<file path="config.mk">
export PLATFORM = asap7
export DESIGN_NAME = pipeline_hazard_ctrl
export DESIGN_NICKNAME = d
export VERILOG_FILES = /design/src/rtl/pipe_ctrl_pkg.sv /design/src/rtl/pipeline_hazard_ctrl_load_use_detect.sv /design/src/rtl/pipeline_hazard_ctrl.sv
export SDC_FILE = /design/constraint.sdc
export NUM_CORES = 1
export LEC_CHECK = 0
export ABC_CLOCK_PERIOD_IN_PS = 490
export BUFFER_PORTS_ARGS = -buffer_cell BUFx4_ASAP7_75t_R
export CAP_MARGIN = 10
export CORE_MARGIN = 1.5
export CORE_UTILIZATION = 56
export CORNER = BC
export DETAILED_ROUTE_END_ITERATION = 8
export PLACE_DENSITY = 0.91
export RECOVER_POWER = 50
export SKIP_LAST_GASP = 1
export SLEW_MARGIN = 25
export SYNTH_ARGS = -nofsm -noshare
export SYNTH_HDL_FRONTEND = slang
export SYNTH_SLANG_ARGS = --single-unit
</file>
<file path="constraint.sdc">
# times in ps, capacitances in fF
create_clock -name clk -period 490 [get_ports clk]
set_clock_uncertainty 10 [all_clocks]
set_input_delay 0 -clock clk [delete_from_list [all_inputs] [get_ports clk]]
set_output_delay 0 -clock clk [all_outputs]
set_load 0.5 [all_outputs]
</file>
<file path="src/rtl/pipe_ctrl_pkg.sv">
// pipe_ctrl_pkg
//   Shared definitions for the pipeline hazard controller: FSM state encoding,
//   register-index width, and the bundle of per-stage control outputs together
//   with the fixed patterns the controller drives.
package pipe_ctrl_pkg;

  localparam int REG_W = 5;
  localparam logic [REG_W-1:0] ZERO_REG = 5'd0;

  typedef enum logic [1:0] {
    RUN        = 2'd0,
    LOAD_STALL = 2'd1,
    MEM_WAIT   = 2'd2
  } state_e;

  // One bundle for every PC/stage-register control so the decode can assign
  // whole patterns at once.
  typedef struct packed {
    logic pc_en;
    logic pc_redirect;
    logic ifid_en;
    logic idex_en;
    logic exmem_en;
    logic memwb_en;
    logic ifid_flush;
    logic idex_flush;
    logic exmem_flush;
  } ctrl_t;

  // Normal flow: everything advances, nothing flushed.
  localparam ctrl_t CTRL_RUN    = 9'b1_0_1111_000;
  // Held in reset: nothing advances, every stage fed a bubble.
  localparam ctrl_t CTRL_RESET  = 9'b0_0_0000_111;
  // Data memory busy: whole pipeline holds, PC included.
  localparam ctrl_t CTRL_FREEZE = 9'b0_0_0000_000;
  // Branch/jump taken at MEM: load target, squash the three younger stages.
  localparam ctrl_t CTRL_TAKE   = 9'b1_1_1111_111;
  // Load-use bubble: PC and IF/ID hold, ID/EX gets a bubble, older stages drain.
  localparam ctrl_t CTRL_LSTALL = 9'b0_0_0111_010;

endpackage

</file>
<file path="src/rtl/pipeline_hazard_ctrl_load_use_detect.sv">
// load_use_detect
//   Combinational load-use hazard compare between the instruction in ID and
//   the load sitting in ID/EX.
//   Ports:
//     id_rs, id_rt   source registers of the ID instruction
//     id_uses_rt     ID instruction actually reads rt
//     ex_rd          destination of the ID/EX instruction
//     ex_mem_read    ID/EX instruction is a load
//     load_use       hazard present this cycle
module load_use_detect
  import pipe_ctrl_pkg::*;
(
  input  logic [REG_W-1:0] id_rs,
  input  logic [REG_W-1:0] id_rt,
  input  logic             id_uses_rt,
  input  logic [REG_W-1:0] ex_rd,
  input  logic             ex_mem_read,
  output logic             load_use
);

  logic rs_match;
  logic rt_match;

  assign rs_match = (ex_rd == id_rs);
  assign rt_match = id_uses_rt & (ex_rd == id_rt);

  // A load into the zero register never produces a usable value, so it
  // cannot create a dependency.
  assign load_use = ex_mem_read & (ex_rd != ZERO_REG) & (rs_match | rt_match);

endmodule

</file>
<file path="src/rtl/pipeline_hazard_ctrl.sv">
// pipeline_hazard_ctrl
//   Central sequencer for the PC and the IF/ID, ID/EX, EX/MEM, MEM/WB registers.
//   Inserts load-use bubbles, applies branch/jump redirects resolved at MEM,
//   freezes the pipeline during multi-cycle data-memory accesses, counts
//   stalled cycles and flags over-long memory waits.
//   Ports:
//     clk, rst_n                 clock, synchronous active-low reset
//     id_rs, id_rt, id_uses_rt   ID instruction operands
//     ex_rd, ex_mem_read         load in ID/EX
//     mem_branch, mem_zero,
//     mem_jump                   control-flow resolution in EX/MEM
//     dmem_req, dmem_ready       data-memory handshake
//     pc_en, pc_redirect         PC enable and target select
//     *_en, *_flush              stage register enables / bubble inserts
//     stall_cycles               saturating count of cycles with pc_en=0
//     mem_err                    sticky memory-wait timeout
//   All control outputs are combinational from state and inputs.
module pipeline_hazard_ctrl
  import pipe_ctrl_pkg::*;
#(
  parameter int LOAD_BUBBLES = 1,
  parameter int MEM_TIMEOUT  = 16,
  parameter int CNT_W        = 16
) (
  input  logic             clk,
  input  logic             rst_n,
  input  logic [REG_W-1:0] id_rs,
  input  logic [REG_W-1:0] id_rt,
  input  logic             id_uses_rt,
  input  logic [REG_W-1:0] ex_rd,
  input  logic             ex_mem_read,
  input  logic             mem_branch,
  input  logic             mem_zero,
  input  logic             mem_jump,
  input  logic             dmem_req,
  input  logic             dmem_ready,
  output logic             pc_en,
  output logic             pc_redirect,
  output logic             ifid_en,
  output logic             idex_en,
  output logic             exmem_en,
  output logic             memwb_en,
  output logic             ifid_flush,
  output logic             idex_flush,
  output logic             exmem_flush,
  output logic [CNT_W-1:0] stall_cycles,
  output logic             mem_err
);

  // Wide enough that the saturated value always exceeds MEM_TIMEOUT-1.
  localparam int WAIT_W = $clog2(MEM_TIMEOUT + 1) + 1;
  localparam logic [2:0] BUB_INIT = 3'(LOAD_BUBBLES - 1);
  localparam logic [WAIT_W-1:0] WAIT_LIMIT = WAIT_W'(MEM_TIMEOUT - 1);

  state_e            state_q, state_d;
  state_e            ret_q, ret_d;
  state_e            eff_state;
  logic [2:0]        bubble_q, bubble_d;
  logic [WAIT_W-1:0] wait_q, wait_d, wait_now;
  logic [CNT_W-1:0]  stall_q, stall_d;
  logic              err_q, err_d;
  ctrl_t             ctrl;

  logic load_use;
  logic take;
  logic dwait;

  load_use_detect u_load_use_detect (
    .id_rs       (id_rs),
    .id_rt       (id_rt),
    .id_uses_rt  (id_uses_rt),
    .ex_rd       (ex_rd),
    .ex_mem_read (ex_mem_read),
    .load_use    (load_use)
  );

  assign take  = (mem_branch & mem_zero) | mem_jump;
  assign dwait = dmem_req & ~dmem_ready;

  always_comb begin
    state_d  = state_q;
    ret_d    = ret_q;
    bubble_d = bubble_q;
    wait_d   = wait_q;
    err_d    = err_q;
    ctrl     = CTRL_RUN;

    // Wait count only carries over while already waiting; a fresh wait
    // starts from zero so the entry cycle counts as the first wait cycle.
    wait_now = (state_q == MEM_WAIT) ? wait_q : '0;

    // On the cycle a memory wait ends, behave exactly like the state we
    // came from, so pending redirects and remaining bubbles take effect.
    eff_state = (state_q == MEM_WAIT) ? ret_q : state_q;

    if (dwait) begin
      ctrl    = CTRL_FREEZE;
      state_d = MEM_WAIT;
      if (state_q != MEM_WAIT) begin
        ret_d = state_q;
      end
      wait_d = (&wait_now) ? wait_now : wait_now + 1'b1;
      if (wait_now >= WAIT_LIMIT) begin
        err_d = 1'b1;
      end
    end else begin
      wait_d = '0;
      case (eff_state)
        RUN: begin
          state_d = RUN;
          if (take) begin
            ctrl = CTRL_TAKE;
          end else if (load_use) begin
            ctrl     = CTRL_LSTALL;
            bubble_d = BUB_INIT;
            if (LOAD_BUBBLES > 1) begin
              state_d = LOAD_STALL;
            end
          end
        end
        LOAD_STALL: begin
          if (take) begin
            // Older control-flow change squashes the stalled instruction anyway.
            ctrl     = CTRL_TAKE;
            bubble_d = 3'd0;
            state_d  = RUN;
          end else begin
            // bubble_q holds the bubbles still owed including this one.
            ctrl = CTRL_LSTALL;
            if (bubble_q <= 3'd1) begin
              bubble_d = 3'd0;
              state_d  = RUN;
            end else begin
              bubble_d = bubble_q - 3'd1;
              state_d  = LOAD_STALL;
            end
          end
        end
        default: begin
          state_d = RUN;
        end
      endcase
    end

    if (!rst_n) begin
      ctrl = CTRL_RESET;
    end

    stall_d = stall_q;
    if (!ctrl.pc_en && !(&stall_q)) begin
      stall_d = stall_q + 1'b1;
    end
  end

  always_ff @(posedge clk) begin
    if (!rst_n) begin
      state_q  <= RUN;
      ret_q    <= RUN;
      bubble_q <= 3'd0;
      wait_q   <= '0;
      stall_q  <= '0;
      err_q    <= 1'b0;
    end else begin
      state_q  <= state_d;
      ret_q    <= ret_d;
      bubble_q <= bubble_d;
      wait_q   <= wait_d;
      stall_q  <= stall_d;
      err_q    <= err_d;
    end
  end

  assign pc_en        = ctrl.pc_en;
  assign pc_redirect  = ctrl.pc_redirect;
  assign ifid_en      = ctrl.ifid_en;
  assign idex_en      = ctrl.idex_en;
  assign exmem_en     = ctrl.exmem_en;
  assign memwb_en     = ctrl.memwb_en;
  assign ifid_flush   = ctrl.ifid_flush;
  assign idex_flush   = ctrl.idex_flush;
  assign exmem_flush  = ctrl.exmem_flush;
  assign stall_cycles = stall_q;
  assign mem_err      = err_q;

endmodule
</file>
# Yosys cells after proc, flatten, opt, wreduce, memory -nomap -nowiden
# Cells that the tools add are included.
# W data, S select, Z words.
# word_totals
out_inout_bits	26
word_cells	61
regBits	30
# op_classes
n_mux	18
n_reduce_logical	13
eq_ne	7
n_bitwise	11
magnitude_cmp	2
addsub	3
# op_table
cell	count
$mux W9	5
$pmux W9 S2	1
$add A16 B1 Y16 const B	1
$reduce_and A16 Y1	1
$mux W3	4
$mux W6	2
$eq A5 B5 Y1	2
$add A6 B1 Y6 const B	1
$ge A6 B4 Y1 const B	1
$ne A2 B2 Y1 const B	3
$pmux W3 S2	1
$reduce_and A2 Y1	3
$reduce_and A6 Y1	1
$and A1 B1 Y1	5
$reduce_bool A5 Y1	1
$mux W2	2
$not A1 Y1	4
$reduce_and A4 Y1	1
$reduce_or A4 Y1	1
$le A3 B1 Y1 const B	1
$mux W1	3
$sub A3 B1 Y3 const B	1
$eq A2 B1 Y1 const B	1
$eq A2 B2 Y1 const B	1
5 further kinds	7

# Longest topological paths before layout
# Gate-level depths: netlist of the first run.
# logic_depth
ltp_word	11
depth_mapped	7
mapped_depth_nobuf	6

# Modules after synthesis
# From an unflattened synthesis of the first run, not the netlist that was laid out.
# hier_totals
cells_unflattened	202
area_unflattened_um2	25.938
# modules_own_cells
module	cells_each	area_each_um2	seq_area_each_um2	instances
pipeline_hazard_ctrl	187	23.736	8.748	1
load_use_detect	15	2.202	0.000	1

# Worst setup path before layout of the first run
# Ideal clock, no wire load.
# synth_path
path_type	reg2reg
from	register stall_q[9] (netlist: stall_cycles[9])
to	register stall_q[13] (netlist: stall_cycles[13])
path_slack_ps	254.5
synth_period_minus_slack_ps	235.5
stages_incl_launch_ff	8
required_time_ps	464.8
arrival_ps	210.3
setup_time_ps	15.2
path_cell_list	DFFHQNx1 OR5x1 OR4x1 OA22x2 AO21x2 BUFx12f NAND3x2 AND3x2
# synth_between
elab_chain_len	3
word_cells_on_any_way	4
classes_between	add/sub: 1; reduce/logical: 3
# synth_rtl
item	line	rtl
start, declared	pipeline_hazard_ctrl.sv:60	logic [CNT_W-1:0] stall_q, stall_d;
start signal, assigned	pipeline_hazard_ctrl.sv:168	stall_q <= stall_d;
parallel branches: the longest is 3 deep, another holds $add A16 B1 Y16	n/a	
# Several ways; the timed one is not identified.
# A chain may end at the register's enable or synchronous reset.

# Worst setup path after layout of the first run
# layout_path
from	register stall_q[9] (netlist: stall_cycles[9])
to	register stall_q[11] (netlist: stall_cycles[11])
# The elaborated chain is that of the path after synthesis.

==> results of run 1 <==
## report_power, final
part / switching (mW) / leakage [nW] / internal, mW
Clock: 0.0312 / 0.576 / 0.0348
Sequential: 0.00153 / 4.94 / 0.0931
Combinational: 0.0129 / 15.6 / 0.0205
Total: 0.0456 / 21.1 / 0.148
## flip-flops by register name, summed over array words and instances, names as in the netlist
signal,flops
mem_err,1
stall_cycles,16
ret_q,2
state_q,2
wait_q,6
bubble_q,3
## per-stage QoR
stage / hold WS, ps / instance area [µm²] / worst slack (ps)
CTS: 1.20 / 32.3 / 232
detailed placement: 19.3 / 30.8 / 230
global route: 1.48 / 32.3 / 223
floorplan: -0.450 / 25.4 / 255
global placement: 18.8 / 30.8 / 234
finish: 1.51 / 32.3 / 227
## cells in the final DEF (no fill, tap or decap), drive strengths merged, types with 2 or more instances in the layout
cell / count
OA21: 8
AND3: 17
INV: 32
AND4: 3
NOR2: 9
OR5: 4
AND2: 9
NAND3: 2
AO21: 22
AOI21: 7
OA211: 4
OAI21: 4
BUF: 66
OR4: 3
XNOR2: 12
DFFHQN: 30
NAND2: 12
AOI211: 3
OR3: 8
## worst reg2reg max path, stage by stage, from the launching register on
cell and delay, ps:
DFFHQNx1 54, OR5x1 36, OR4x1 33, OA22x2 21, AO21x2 43, NAND2x1 33
OA211x2 24
## logic make-up (layout without fill, tap and decap cells)
kind of cell / after synthesis / in the layout / synth area share (%)
compound gates: 53 / 53 / 22.8
xor+xnor: 12 / 12 / 7.59
buf+inv: 41 / 98 / 9.14
flops: 30 / 30 / 34.5
simple gates: 69 / 69 / 26.0
## metal layers
metal	up-vias	global-route usage (%)	wire length (µm)
M6	0	0	0
M1	806	-	-
M2	971	12.8	181
M7	-	0	0
M4	43	2.60	35
M3	110	12.9	241
M5	0	3.04	34
## area by class of cell
class | instances | area [µm²]
Multi-Input combinational cell | 134 | 14.3
Inverter | 32 | 1.40
Timing Repair Buffer | 58 | 5.66
Clock buffer | 8 | 0.787
Tap cell | 48 | 1.40
Fill cell | 220 | 11.1
Sequential cell | 30 | 8.75
## final timing paths
check | slack, ps | start | end | depth (start not counted)
setup / recovery | 227 | stall_cycles[9] | stall_cycles[11] | 6
hold / removal | 2 | mem_jump | bubble_q[2] | 5
setup reg to reg | 227 | stall_cycles[9] | stall_cycles[11] | 6
hold reg to reg | 29 | bubble_q[2] | bubble_q[2] | 1
==> flow_metrics.tcl, run 1 <==
set metrics [dict create \
    cp_top_family "simple AND/OR/NAND/NOR gates" \
    final_core_utilization_pct 74.4 \
    grt_pass1_wl_um 823 \
    required_ps 508 \
    post-route-period-util_pct 53.6 \
    slowest_stage "DFFHQNx1" \
    critPathKind "reg -> reg" \
    cts_tree "built" \
    cp_num_buf_inv 0 \
    synth_nets 229 \
    maxSlewHeadroom_pct 74.3 \
    numPlacedInstances 293 \
    hold_path_class "in -> reg" \
    yosysSeqAreaShare_pct 34.5 \
    maxSlewViolCount 0 \
    fp.dieW_um 9.73 \
    grt_max_degree 24 \
    cts_sinks 30 \
    cts-buffers-inserted 5 \
    core_region_area_um2 43.4 \
    synth_flop_cell "DFFHQNx1" \
    status "complete, no violations" \
    drt_iter0_drc 25 \
    ys_top_cells_by_area "DFFHQNx1 (35%), XNOR2x2 (7.6%), AO21x1 (7.2%)" \
    synth.top_cell.area_share_pct 34.5 \
    clock-root-buffer "BUFx2" \
    n_antenna_cell 0 \
    synthMostInstantiatedCell "INVx1" \
    insertion_delay_ps 36 \
    crit_path_cell_trace "OR5x1, OR4x1, OA22x2, AO21x2, NAND2x1, OA211x2" \
    ys_async_sr_fraction_pct 0 \
    die_h_um 9.73 \
    drc 0 \
    power_leakage_nw 21.1 \
    portBuffers 49 \
    finalSetupTns_ps 0 \
    critPathArrivalTime_ps 281 \
    yosysTopAreaCell "DFFHQNx1" \
    power_density_nw_per_um2 6010 \
    vias_per_cell 6.23 \
    syn_area_um2 25.4 \
    first_global_vias 1888 \
    clk_pin_slew_ps 21 \
    finalPower_mw 0.194 \
    end_kind "register" \
    finalHoldViolations 0 \
    clock_path_buffers 2 \
    start_util_pct 58.4 \
    dr.pass1.iters 3 \
    max_freq_ghz 3.81 \
    area_delta_synth_final_pct 27.3 \
    wl_per_cell_um 1.59 \
    drt-total-wl_um 493 \
    hpwlAfterDp_um 401 \
    gp_congestion 0.496 \
    die_area_um2 94.6 \
    fin_crit_ps 263 \
    cp_max_fo 23 \
    synth_common_cells "INVx1 (32), DFFHQNx1 (30), AO21x1 (21), AND3x1 (15)" \
    postCtsSetupRepairBufs 0 \
    worst_pin_slew_ps 82.3 \
    synth_warnings 1 \
    ys_ff_latch 30 \
    grt_usage_pct 6.45 \
    postCtsHoldBufs 9 \
    rows 24 \
    rsz0062_at_grt "false" \
    ios 50 \
    synthDistinctLibCells 32 \
    overflow 0 \
    slowest_delay_ps 54 \
    synth_cells 205 \
    htreeDepth 2 \
    setup_violations 0 \
    ant_nets 0 \
    setup.worst_path.start_class "register" \
    cts_resized 0 \
    nNetsFinal 285 \
    drive_gt1_share_pct 40.5 \
    ir_worst_vdd_mv 1.70 \
    syn_avg_cell_area_um2 0.124 \
    vias 1930 \
    max-cap-violations 0 \
    final_cells 310 \
]
Power figures use the tool's default switching activity.
==> run 2: changes to the inputs <==
- ABC_AREA: not set -> 1
- ABC_CLOCK_PERIOD_IN_PS: 490 -> 250
- PLACE_DENSITY: 0.91 -> 0.89
- clock period: 490 -> 250 ps (I/O delays scaled with it)
==> run 2 against run 1 <==
  * First-iteration DRC count grew 150%
  * Core utilization shrank 3.9 points
  * Synthesized cell count grew 31%
  * Largest power group unchanged
  * Critical path type unchanged
  * Clock power grew 100%
  * The run now ends with hold timing unresolved
  * Non-clock buffer count shrank 1
  * Cell count grew 21%
  * Design area grew 20%
  * Critical path depth grew 2
==> flow_metrics.tcl, run 2 <==
set metrics [dict create \
    p_comb_share_pct 22.0 \
    n_antenna_cell 0 \
    p_switching_mw 0.109 \
    cts_tree "built" \
    drc 0 \
    ios 50 \
    synth_nets 292 \
    synth.top_cell.area_share_pct 27.5 \
    fin_crit_ps 239 \
    cp_max_fo 14 \
    insertion_delay_ps 37 \
    maxSlewHeadroom_pct 63.7 \
    pre_cts_ws_ps 14.9 \
    ir_worst_vdd_mv 3.23 \
    drt_iter0_drc 62 \
    start_util_pct 58.2 \
    swShare_pct 26.8 \
    required_ps 271 \
    reg2reg_from "stall_cycles[0]" \
    wl_per_cell_um 1.45 \
    vias_per_cell 5.77 \
    power.internal_mw 0.299 \
    synthMostInstantiatedCell "INVx1" \
    grt_pass1_wl_um 921 \
    power_density_nw_per_um2 10600 \
    max-cap-violations 0 \
    clk_pin_slew_ps 21 \
    synthDistinctLibCells 29 \
    maxSlewViolCount 0 \
    ys_async_sr_fraction_pct 0 \
    syn_area_um2 31.8 \
    end_kind "register" \
    portBuffers 49 \
    fin_ws_ps 11.4 \
    dr.pass1.iters 3 \
    overflow 0 \
    finalSetupTns_ps 0 \
    die_h_um 10.5 \
    hold_end "stall_cycles[8]" \
    cts-buffers-inserted 5 \
    synth_warnings 1 \
    violations "hold timing" \
    worst_pin_slew_ps 116 \
    hold_path_class "in -> reg" \
    final_core_utilization_pct 70.5 \
    critPathArrivalTime_ps 260 \
    finalHoldViolations 1 \
    ys_top_cells_by_area "DFFHQNx1 (27%), XOR2x2 (11%), NAND2x1 (10%)" \
    synth_cells 268 \
    final_common_cell "BUFx4" \
    syn_avg_cell_area_um2 0.119 \
    ant_nets 0 \
    pwr-share-seq_pct 45.4 \
    gp_congestion 0.526 \
    clock_path_buffers 2 \
    r2r-end "stall_cycles[0]" \
    numPlacedInstances 360 \
    grt_usage_pct 6.27 \
    synth_flop_cell "DFFHQNx1" \
    power_leakage_nw 25.3 \
    critPathKind "reg -> reg" \
    r2r_cells 8 \
    clkPwrFrac_pct 32.6 \
    rsz0062_at_grt "false" \
    clock-root-buffer "BUFx2" \
    setup_violations 0 \
    yosysTopAreaCell "DFFHQNx1" \
    post-route-period-util_pct 95.4 \
    yosysSeqAreaShare_pct 27.5 \
    synth_common_cells "INVx1 (41), NAND2x1 (37), DFFHQNx1 (30), NOR2x1 (26), AOI21x1 (24)" \
    status "complete, but fails checks" \
    r2r_setup_slack_ps 11 \
    cts_sinks 30 \
    fp.dieW_um 10.5 \
    first_global_vias 2129 \
    drive_gt1_share_pct 36.4 \
    layout_common_cells "BUFx4 (49), INVx1 (47), NAND2x1 (37)" \
    core_region_area_um2 54.7 \
    max_freq_ghz 4.19 \
    htreeDepth 2 \
    vias 2164 \
    die_area_um2 111 \
    largest_reg_flops 16 \
    hp-start "rst_n" \
    rows 27 \
    hpwlAfterDp_um 444 \
    drt-total-wl_um 543 \
    setup.worst_path.start_class "register" \
    finalPower_mw 0.408 \
    final_cells 375 \
    hold_ws_ps -0.111 \
    min_path_cells 5 \
    nNetsFinal 344 \
    grt_max_degree 20 \
    ys_ff_latch 30 \
    area_delta_synth_final_pct 21.3 \
]
-- run 2: how the worst max path moves through the flow --
stage / start / end / slack [ps] / depth (start not counted)
2_1_floorplan: stall_cycles[0] / stall_cycles[10] / 33 / 9
3_3_place_gp: state_q[0] / stall_cycles[0] / 20 / 8
3_5_place_dp: stall_cycles[0] / stall_cycles[2] / 15 / 7
4_1_cts: stall_cycles[0] / stall_cycles[0] / 11 / 8
5_1_grt: stall_cycles[0] / stall_cycles[0] / 4 / 8
6_report: stall_cycles[0] / stall_cycles[0] / 11 / 8
-- run 2: worst max-delay path, cell delays in order (launching register included) --
cell,delay [ps]
DFFHQNx1,54
NOR2x2,19
AND4x2,21
AND3x4,23
AND2x4,17
AOI21x1,49
OAI21x1,13
BUFx2,18
NOR2x1,6
-- run 2: power by group through the flow --
stage               combinational [mW]  clock [mW]  sequential [mW]
finish                          0.0900       0.133            0.185
detailed placement              0.0879           0            0.193
floorplan                       0.0640           0            0.192
global route                    0.0937       0.140            0.185
global placement                0.0872           0            0.193
CTS                             0.0907       0.134            0.185
-- run 2: area by class of cell --
cell class / count / area (µm²)
multi-input combinational: 178 / 19.8
fill: 314 / 16.1
sequential: 30 / 8.75
timing repair buffer: 57 / 5.60
inverter: 48 / 2.11
tap: 54 / 1.57
clock buffer: 8 / 0.787
-- run 2: through the flow --
stage / area (µm²) / hold slack [ps]
final: 38.6 / -0.111
after global routing: 38.6 / 0.310
after global placement: 37.4 / 12.8
after floorplan: 31.8 / 6.47
after detailed placement: 37.4 / 13.1
after CTS: 38.7 / 0.247
-- run 2: logic make-up after synthesis --
family	count (synthesis)	synth area share [%]
DFF	30	27.5
buffers and inverters	60	10.4
xor gates and xnor gates	29	14.6
and+or+nand+nor	98	29.3
AOI/OAI and AO/OA	51	18.2
-- run 2: what timing repair did --
action                    4_1_cts  5_1_grt
hold buffers                    7        0
gates resized for setup         0        0
hold endpoints to repair       10        0
setup buffers                   0        0
-- run 2: layer usage --
| layer | track usage [%] | routed length (µm) |
|---|---|---|
| M2 | 12.7 | 204 |
| M3 | 12.4 | 254 |
| M4 | 3.01 | 56 |
| M5 | 2.40 | 29 |
| M6 | 0 | 0 |
| M7 | 0 | 0 |
==> run 3: changes to the inputs <==
- CTS_BUF_LIST: not set -> BUFx2_ASAP7_75t_R
==> run 3 against run 2 <==
  * The run still ends with hold timing unresolved
  * Hold slack worse by 0.28 ps
  * Critical path depth is the same
  * Worst setup slack lost 1.9 ps
  * Sequential power barely moved
  * Non-clock buffer count unchanged
  * Combinational power about the same
  * Critical endpoint unchanged
  * Largest cell class unchanged
  * Design area shrank 0.60%
  * Core utilization shrank 0.43 points
==> flow_metrics.tcl, run 3 (synthesized netlist as in run 2, its figures left out) <==
set metrics [dict create \
    overflow 0 \
    ant_nets 0 \
    clk_pin_slew_ps 22 \
    grt_usage_pct 6.26 \
    rows 27 \
    pwr-share-seq_pct 49.4 \
    power_leakage_nw 25.0 \
    grt_pass1_wl_um 921 \
    wl_per_cell_um 1.44 \
    power.internal_mw 0.265 \
    clock-root-buffer "BUFx2" \
    start_util_pct 58.2 \
    ir_worst_vdd_mv 3.18 \
    vias 2194 \
    crit_path_cell_trace "NOR2x2, AND4x2, AND3x4, AND2x4, AOI21x1, OAI21x1, BUFx2, NOR2x1" \
    fin_area_um2 38.4 \
    max_freq_ghz 4.16 \
    hpwlAfterDp_um 444 \
    required_ps 271 \
    p_comb_share_pct 24.0 \
    area_delta_synth_final_pct 20.5 \
    n_antenna_cell 0 \
    die_h_um 10.5 \
    p_switching_mw 0.110 \
    worst_pin_slew_ps 117 \
    first_global_vias 2142 \
    clkPwrFrac_pct 26.6 \
    drc 0 \
    swShare_pct 29.3 \
    finalPower_mw 0.375 \
    end_kind "register" \
    finalHoldViolations 1 \
    place_area_um2 37.4 \
    final_common_cell "BUFx4" \
    fp.dieW_um 10.5 \
    drt-total-wl_um 541 \
    critPathArrivalTime_ps 261 \
    postCtsSetupRepairBufs 0 \
    setup_violations 0 \
    fin_crit_ps 241 \
    cts_resized 0 \
    cts-buffers-inserted 5 \
    insertion_delay_ps 36 \
    drive_gt1_share_pct 36.4 \
    post-route-period-util_pct 96.2 \
    setup.worst_path.start_class "register" \
    power_density_nw_per_um2 9770 \
    r2r_setup_slack_ps 9 \
    maxSlewHeadroom_pct 63.5 \
    drt_iter0_drc 53 \
    cts_tree "built" \
    maxSlewViolCount 0 \
    slowest_delay_ps 54 \
    hold_ws_ps -0.387 \
    max-cap-violations 0 \
    critPathKind "reg -> reg" \
    nNetsFinal 344 \
    finalSetupTns_ps 0 \
    cts_sinks 30 \
    rsz0062_at_grt "false" \
    grt_max_degree 20 \
    hold_path_class "in -> reg" \
    core_region_area_um2 54.7 \
    dr.pass1.iters 4 \
    layout_common_cells "BUFx4 (49), INVx1 (47), NAND2x1 (37)" \
    violations "hold timing" \
    slowest_stage "DFFHQNx1" \
    status "complete, but fails checks" \
    vias_per_cell 5.85 \
    gp_congestion 0.526 \
    die_area_um2 111 \
    htreeDepth 2 \
    portBuffers 49 \
    clock_path_buffers 2 \
    ios 50 \
    largest_reg_flops 16 \
    cp_max_fo 14 \
]
==> run 3: per-stage QoR <==
| step | utilization [%] | worst slack, ps | instances |
|---|---|---|---|
| 2_1_floorplan | - | 33.1 | 268 |
| 3_3_place_gp | 68.3 | 19.7 | 360 |
| 3_5_place_dp | 68.3 | 14.9 | 360 |
| 4_1_cts | 70.3 | 11.0 | 375 |
| 5_1_grt | 70.1 | 3.16 | 375 |
| 6_report | 70.1 | 9.46 | 375 |
==> run 3: cell type report <==
cell class                 count  area [µm²]
clock buffer                   6       0.437
clock inverter                 2       0.117
fill                         313        16.4
inverter                      48        2.11
multi-input combinational    178        19.8
sequential                    30        8.75
tap                           54        1.57
timing repair buffer          57        5.60
==> run 3: critical path, delay by kind of cell, from the launching register on <==
kind                   cells  cell delay [ps]
AND/OR/NAND/NOR            5               87
AO/OA/AOI/OAI              2               62
buffers and inverters      1               18
flip-flops                 1               54
==> run 3: worst paths after layout <==
path / startpoint / end / depth (start not counted)
max: stall_cycles[0] / stall_cycles[0] / 8
min: rst_n / stall_cycles[8] / 5
max reg2reg: stall_cycles[0] / stall_cycles[0] / 8
min reg2reg: mem_err / mem_err / 1
==> run 3: what timing repair did <==
| item | 4_1_cts | 5_1_grt |
|---|---|---|
| hold buffers | 7 | 0 |
| setup endpoints to repair | 0 | 0 |
| hold endpoints to repair | 10 | 0 |
==> run 3: power by group through the flow <==
stage | logic (mW) | clock network (mW) | registers (mW)
floorplan | 0.0640 | 0 | 0.192
global placement | 0.0872 | 0 | 0.193
detailed placement | 0.0879 | 0 | 0.193
CTS | 0.0907 | 0.101 | 0.185
global route | 0.0936 | 0.106 | 0.185
finish | 0.0900 | 0.0996 | 0.185
==> run 3: metal layers <==
layer  share of wire, %  wire length [µm]  global-route usage [%]
M2                   38               206                    12.7
M3                   47               253                    12.4
M4                  9.4                51                    3.01
M5                  5.5                30                    2.40
M6                    0                 0                       0
M7                    0                 0                       0
